[config.mk]
export PLATFORM = ihp-sg13g2
export DESIGN_NAME = hub_port
export DESIGN_NICKNAME = d
export VERILOG_FILES = /design/src/rtl/hub_pkg.sv /design/src/rtl/hub_port_tmo.sv /design/src/rtl/hub_port.sv
export SDC_FILE = /design/constraint.sdc
export NUM_CORES = 1
export LEC_CHECK = 0
export BUFFER_PORTS_ARGS = -buffer_cell sg13g2_buf_4
export CORE_ASPECT_RATIO = 0.9
export CORE_MARGIN = 17
export CORE_UTILIZATION = 52
export DETAILED_ROUTE_END_ITERATION = 8
export GPL_ROUTABILITY_DRIVEN = 0
export HOLD_SLACK_MARGIN = 0.1
export PLACE_DENSITY = 0.84
export SLEW_MARGIN = 20
export SYNTH_ARGS = -nofsm -noshare
export SYNTH_HDL_FRONTEND = slang
export SYNTH_SLANG_ARGS = --single-unit
[constraint.sdc]
create_clock -name clk_cog -period 3.7 [get_ports clk_cog]
set_clock_uncertainty 0.05 [all_clocks]
set_input_delay 0.555 -clock clk_cog [delete_from_list [all_inputs] [get_ports clk_cog]]
set_output_delay 0.555 -clock clk_cog [all_outputs]
set_load 0.02 [all_outputs]
[src/rtl/hub_pkg.sv]
// Shared hub-port types: FSM encoding, transfer-size codes, held request fields and ack timeout default.
// Pure declarations with no latency; backpressure is not applicable.
package hub_pkg;

    typedef enum logic [1:0] {
        ST_IDLE = 2'd0,
        ST_PEND = 2'd1,
        ST_ACK  = 2'd2
    } hub_state_e;

    typedef enum logic [1:0] {
        SZ_BYTE = 2'b00,
        SZ_WORD = 2'b01,
        SZ_LONG = 2'b10,
        SZ_SYS  = 2'b11
    } hub_size_e;

    // Number of hub strobes to wait for our ack bit before giving up on a request.
    localparam logic [3:0] ACK_TMO_DEFAULT = 4'd15;

    typedef struct packed {
        logic       r;
        logic       w;
        hub_size_e  s;
        logic [15:0] a;
        logic [31:0] d;
    } hub_op_t;

endpackage

[src/rtl/hub_port_tmo.sv]
// Ack-wait counter: clear/increment on hub strobes, term_o flags that the next increment reaches LIMIT.
// Latency: one clock per update with a combinational flag; it applies no backpressure.
module hub_port_tmo
    import hub_pkg::*;
#(
    parameter logic [3:0] LIMIT = ACK_TMO_DEFAULT
) (
    input  logic clk_i,
    input  logic rst_i,
    input  logic clr_i,
    input  logic inc_i,
    output logic term_o
);

    logic [3:0] cnt_q;
    logic [3:0] cnt_d;

    always_comb begin
        cnt_d = cnt_q;
        if (clr_i) begin
            cnt_d = 4'd0;
        end else if (inc_i) begin
            cnt_d = cnt_q + 4'd1;
        end
    end

    always_ff @(posedge clk_i or posedge rst_i) begin
        if (rst_i) begin
            cnt_q <= 4'd0;
        end else begin
            cnt_q <= cnt_d;
        end
    end

    // The flag depends only on the count, so the caller can gate inc_i on it without a loop.
    assign term_o = (cnt_q == (LIMIT - 4'd1));

endmodule

[src/rtl/hub_port.sv]
// Cog-side hub port: holds one request, drives it on the bus during our slot, then waits for the ack or a timeout.
// Latency: done/tmo one clock after the deciding strobe; req is ignored while busy or while done is high.
module hub_port
    import hub_pkg::*;
#(
    parameter logic [3:0] ACK_TMO = ACK_TMO_DEFAULT
) (
    input  logic        clk_cog,
    input  logic        res,
    input  logic        ena_bus,
    input  logic        sel,
    input  logic [2:0]  id,
    input  logic        req,
    input  logic        op_r,
    input  logic        op_w,
    input  logic [1:0]  op_s,
    input  logic [15:0] op_a,
    input  logic [31:0] op_d,
    output logic        bus_r,
    output logic        bus_e,
    output logic        bus_w,
    output logic [1:0]  bus_s,
    output logic [15:0] bus_a,
    output logic [31:0] bus_d,
    input  logic [7:0]  bus_ack,
    input  logic [31:0] bus_q,
    input  logic        bus_c,
    output logic        busy,
    output logic        done,
    output logic        tmo,
    output logic [31:0] res_q,
    output logic        res_c
);

    hub_state_e  st_q, st_d;
    hub_op_t     hold_q, hold_d;
    logic [31:0] res_q_d;
    logic        res_c_d;
    logic        done_q, done_d;
    logic        tmo_q, tmo_d;
    logic        cnt_clr, cnt_inc, cnt_term;
    logic        ack_hit;
    logic        drive;

    assign ack_hit = bus_ack[id];

    hub_port_tmo #(
        .LIMIT (ACK_TMO)
    ) u_tmo (
        .clk_i  (clk_cog),
        .rst_i  (res),
        .clr_i  (cnt_clr),
        .inc_i  (cnt_inc),
        .term_o (cnt_term)
    );

    always_comb begin
        st_d    = st_q;
        hold_d  = hold_q;
        res_q_d = res_q;
        res_c_d = res_c;
        done_d  = 1'b0;
        tmo_d   = 1'b0;
        cnt_clr = 1'b0;
        cnt_inc = 1'b0;
        case (st_q)
            ST_IDLE: begin
                // The done clock still belongs to the finished request.
                if (req && !done_q) begin
                    hold_d = '{r: op_r, w: op_w, s: hub_size_e'(op_s), a: op_a, d: op_d};
                    st_d   = ST_PEND;
                end
            end
            ST_PEND: begin
                if (sel && ena_bus) begin
                    cnt_clr = 1'b1;
                    st_d    = ST_ACK;
                end
            end
            ST_ACK: begin
                if (ena_bus) begin
                    if (ack_hit) begin
                        res_q_d = bus_q;
                        res_c_d = bus_c;
                        done_d  = 1'b1;
                        st_d    = ST_IDLE;
                    end else begin
                        cnt_inc = 1'b1;
                        if (cnt_term) begin
                            tmo_d = 1'b1;
                            st_d  = ST_IDLE;
                        end
                    end
                end
            end
            default: begin
                st_d = ST_IDLE;
            end
        endcase
    end

    always_ff @(posedge clk_cog or posedge res) begin
        if (res) begin
            st_q   <= ST_IDLE;
            hold_q <= '0;
            res_q  <= 32'd0;
            res_c  <= 1'b0;
            done_q <= 1'b0;
            tmo_q  <= 1'b0;
        end else begin
            st_q   <= st_d;
            hold_q <= hold_d;
            res_q  <= res_q_d;
            res_c  <= res_c_d;
            done_q <= done_d;
            tmo_q  <= tmo_d;
        end
    end

    // Outputs are zero when not driving so several cogs can be OR-ed onto the hub.
    assign drive = (st_q == ST_PEND) && sel;
    assign bus_e = drive;
    assign bus_r = drive & hold_q.r;
    assign bus_w = drive & hold_q.w;
    assign bus_s = drive ? 2'(hold_q.s) : 2'b00;
    assign bus_a = drive ? hold_q.a : 16'd0;
    assign bus_d = drive ? hold_q.d : 32'd0;

    assign busy = (st_q != ST_IDLE);
    assign done = done_q;
    assign tmo  = tmo_q;

endmodule

==> results summary <==
The final antenna-violating net count came out at 0. The worst-case IR drop observed on VDD is 0.0101 V. The highest achievable clock rate is 0.453 GHz. After filler insertion, the fill cell instance count of the layout stands at 534. The cell area after technology mapping came out at 0.00726 mm^2.

After detailed routing, the number of vias per cell comes to 5.48. On the critical path, the stage with the largest delay is an instance of sg13g2_dfrbpq_1. The number of inserted diodes is 0.

The sequential cell area fraction in the yosys report came out at 62.8%. The instance count of the mapped netlist came out at 285. The class of the tightest hold or removal check is reg -> reg. The total power consumption of the routed design came out at 3.90 mW. The worst setup path is launched from a register.

In this run the critical register-to-register path is launched from st_q[0]. Data on the critical path is required at its endpoint by 3.09 ns. The setup path with the least slack is of type reg -> out. The worst endpoint data arrival time came out at 1.60 ns. The leakage dissipation came out at 303 nW. Hold repair after CTS inserted 0 buffers.

The startpoint identified for the worst hold timing path is hold_q[12]. The overall routed net length is 15.6 mm. Input and output buffers added on the ports amount to 189. The initial core utilization is 53.5%.

The leftover overflow at the end of global routing came out at 0. Along the worst hold path, the cell count comes to 1. The capturing point of the worst reg2reg path is hold_q[50]. The sink count of the clock tree is 93.

Grouping stages by cell kind, the critical path spends the most delay in buffers and inverters. From bottom edge to top edge, the die measures 146 um. The die boundary width came out at 159 um. The biggest fanout along the worst timing path came out at 8.

The transition at the pin with the smallest max-transition slack came out at 0.278 ns. STA classifies the critical path endpoint as an output port. The post-layout minimum cycle time is 2.21 ns. The number of hold violations in the final report was 0. The power density over the cells came out at 374 mW/mm^2.

The detailed-routing iteration count for the pre-antenna-repair pass is 4. The post-synthesis to final-layout area growth is 43.6%. The final reports fail on max-fanout violations. For this floorplan the total number of well-tap instances is 0. After clock tree synthesis, the clock-pin slew on the worst setup and hold paths is 0.04 ns. For this run, the number of Yosys warnings is 1.

The number of top-level pins came out at 190. The flow ran to the end, but the final reports show violations. Global routing consumed, over all layers together, 9.12% of the routing resources. The post-synthesis sequential element count came out at 93. Setup slack closes at 1.49 ns. The setup slack on the worst flop-to-flop path is 1.94 ns. The signal on the critical path passes through nor2b_1 -> and2_1 -> buf_1 -> buf_1 -> buf_1 -> and2_1 -> buf_4.

The cell that appears most often on the critical path is sg13g2_buf_1. The cell row count is 29. After clock tree synthesis, the repair step resized 0 gates.

The final total negative setup slack came out at 0 ns. The number of antenna violations at the first check in global routing came out at 0. The number of buffers on the longest clock path is 2. After synthesis, the netlist uses 21 different library cells. The number of max-slew violations in the final report is 0. For this run, design rule violations remaining after detail routing come to 0. The insertion delay to the later sink of the worst-skew pair came out at 0.33 ns.

Timing analysis after detailed placement gives a worst setup slack of 1.59 ns. The routed layout has 2816 vias. The root buffer selected by CTS is sg13g2_buf_4.

The max-fanout violation count is 1. The TritonCTS buffer count came out at 17. The number of cells on the worst reg-to-reg path is 7. The synthesized net count came out at 386.

The pin count of the biggest net entering global routing is 17. The first routing iteration left 104 violations. The first global-routing pass estimated 23.5 mm of wire. Post-CTS timing repair inserted 0 buffers for setup. The fraction of layout cells with a size suffix above 1 is 40.3%. The cell area after placement is 0.0100 mm^2. The number of buffers and inverters on the critical path is 4.

The path with the worst hold slack has its endpoint at hold_q[12]. The die covers 0.0232 mm^2. The number of failing setup endpoints in the final timing report is 0. The TritonCTS clock tree is done.

The headroom to the max-slew limit is 88.9%. The half-perimeter wire length after placement came out at 13.2 mm. The depth of the CTS H-tree is 4. The worst path uses 59.6% of the clock period. Max-cap violations in this run came to 0.

The core area came out at 0.0136 mm^2. In this run the mean area of a mapped cell was 25.5 um^2. The via count of the first global-routing pass is 3215. The final-stage net count is 614. The cell area after layout is 0.0104 mm^2. After detailed routing, the average wire length per cell comes to 30.3 um. Setup repair after global routing left no endpoint under its margin.

For this run, the slowest stage of the critical path takes 0.20 ns.
-- sequential cells by signal, summed over array words and instances, names as in the netlist --
name	flops
done	1
tmo	1
res_q	32
hold_q	52
st_q	2
res_c	1
u_tmo.cnt_q	4
-- cells by family (layout without fill, tap and decap cells) --
| logic type | count (synthesis) | after routing | synth area share [%] |
|---|---|---|---|
| AOI/OAI and AO/OA | 9 | 9 | 1.18 |
| buffers and inverters | 20 | 249 | 3.70 |
| DFF | 93 | 93 | 62.8 |
| muxes | 91 | 91 | 23.0 |
| and+or+nand+nor | 72 | 72 | 9.33 |
-- layout by cell type, fill, tap and decap left out --
| master | netlist | layout |
|---|---|---|
| sg13g2_buf_4 | 0 | 190 |
| sg13g2_dfrbpq_1 | 93 | 93 |
| sg13g2_nand2b_1 | 1 | 1 |
| sg13g2_nor2b_2 | 1 | 1 |
| sg13g2_nand3_1 | 2 | 2 |
| sg13g2_nand4_1 | 2 | 2 |
| sg13g2_a21oi_1 | 3 | 3 |
| sg13g2_and3_1 | 1 | 1 |
| sg13g2_mux4_1 | 1 | 1 |
| sg13g2_buf_8 | 1 | 16 |
| sg13g2_nor2b_1 | 3 | 3 |
| sg13g2_nor2_1 | 1 | 1 |
| sg13g2_buf_1 | 12 | 36 |
| sg13g2_inv_1 | 4 | 7 |
| sg13g2_nand3b_1 | 1 | 1 |
| sg13g2_or2_1 | 1 | 1 |
| sg13g2_o21ai_1 | 5 | 5 |
| sg13g2_a21o_1 | 1 | 1 |
| sg13g2_and2_1 | 56 | 56 |
| sg13g2_mux2_1 | 90 | 90 |
| sg13g2_or3_1 | 3 | 3 |
-- power breakdown --
part	total, mW	switching [mW]	internal, mW
clock network	0.561	0.233	0.328
logic	1.17	0.478	0.692
registers	2.17	0.168	2.00
total	3.90	0.878	3.02
-- cell type report --
cell class / instances / area (um^2) / area share (%)
clock inverters: 3 / 16.3 / 0.157
repair buffers: 225 / 3000 / 28.8
flip-flops and latches: 93 / 4560 / 43.7
clock buffers: 17 / 392 / 3.76
inverters: 4 / 21.8 / 0.209
multi-input cells: 172 / 2430 / 23.3
-- worst register-to-register path, delay by kind of cell, from the launching register on --
family	cells	stage delay, ns
multiplexers	1	0.21
buffers and inverters	4	0.91
AND/OR/NAND/NOR	2	0.27
flip-flops	1	0.20
-- cell usage after synthesis --
| cell type | instances | area, um^2 |
|---|---|---|
| sg13g2_mux2_1 | 90 | 1630 |
| sg13g2_nor2b_2 | 1 | 12.7 |
| sg13g2_a21o_1 | 1 | 12.7 |
| sg13g2_mux4_1 | 1 | 38.1 |
| sg13g2_buf_8 | 1 | 23.6 |
| sg13g2_and2_1 | 56 | 508 |
| sg13g2_and3_1 | 1 | 12.7 |
| sg13g2_nand3_1 | 2 | 18.1 |
| sg13g2_nand4_1 | 2 | 21.8 |
| sg13g2_buf_1 | 12 | 87.1 |
| sg13g2_nor2_1 | 1 | 7.26 |
| sg13g2_or3_1 | 3 | 38.1 |
| sg13g2_nand3b_1 | 1 | 12.7 |
| sg13g2_nor2b_1 | 3 | 27.2 |
| sg13g2_o21ai_1 | 5 | 45.4 |
| sg13g2_inv_1 | 4 | 21.8 |
| sg13g2_nand2b_1 | 1 | 9.07 |
| sg13g2_or2_1 | 1 | 9.07 |
| sg13g2_buf_16 | 3 | 136 |
| sg13g2_dfrbpq_1 | 93 | 4560 |
| sg13g2_a21oi_1 | 3 | 27.2 |
-- routing by layer --
metal / share of wire (%) / GRT usage, % / wire length (um) / vias to the layer above
Metal1: - / - / - / 1516
Metal2: 50 / 21.0 / 7800 / 1282
Metal3: 50 / 16.1 / 7720 / 18
Metal4: 0.35 / 0 / 54 / 0
Metal5: 0 / 0 / 0 / -
-- metrics by stage --
step                hold WS [ns]  cells  utilization [%]
detailed placement         0.258    494             73.8
floorplan                  0.236    285                -
global route               0.276    514             76.8
CTS                        0.270    514             76.8
global placement           0.250    494             73.8
finish                     0.266    514             76.8
-- worst max path at each step --
stage	from	cells after the start	to
6_report	st_q[0]	7	bus_d[23]
5_1_grt	st_q[0]	7	bus_d[23]
4_1_cts	st_q[0]	7	bus_d[23]
3_5_place_dp	sel	7	bus_d[23]
3_3_place_gp	sel	7	bus_d[17]
2_1_floorplan	res	1	done
(Power assumes the default switching activity.)
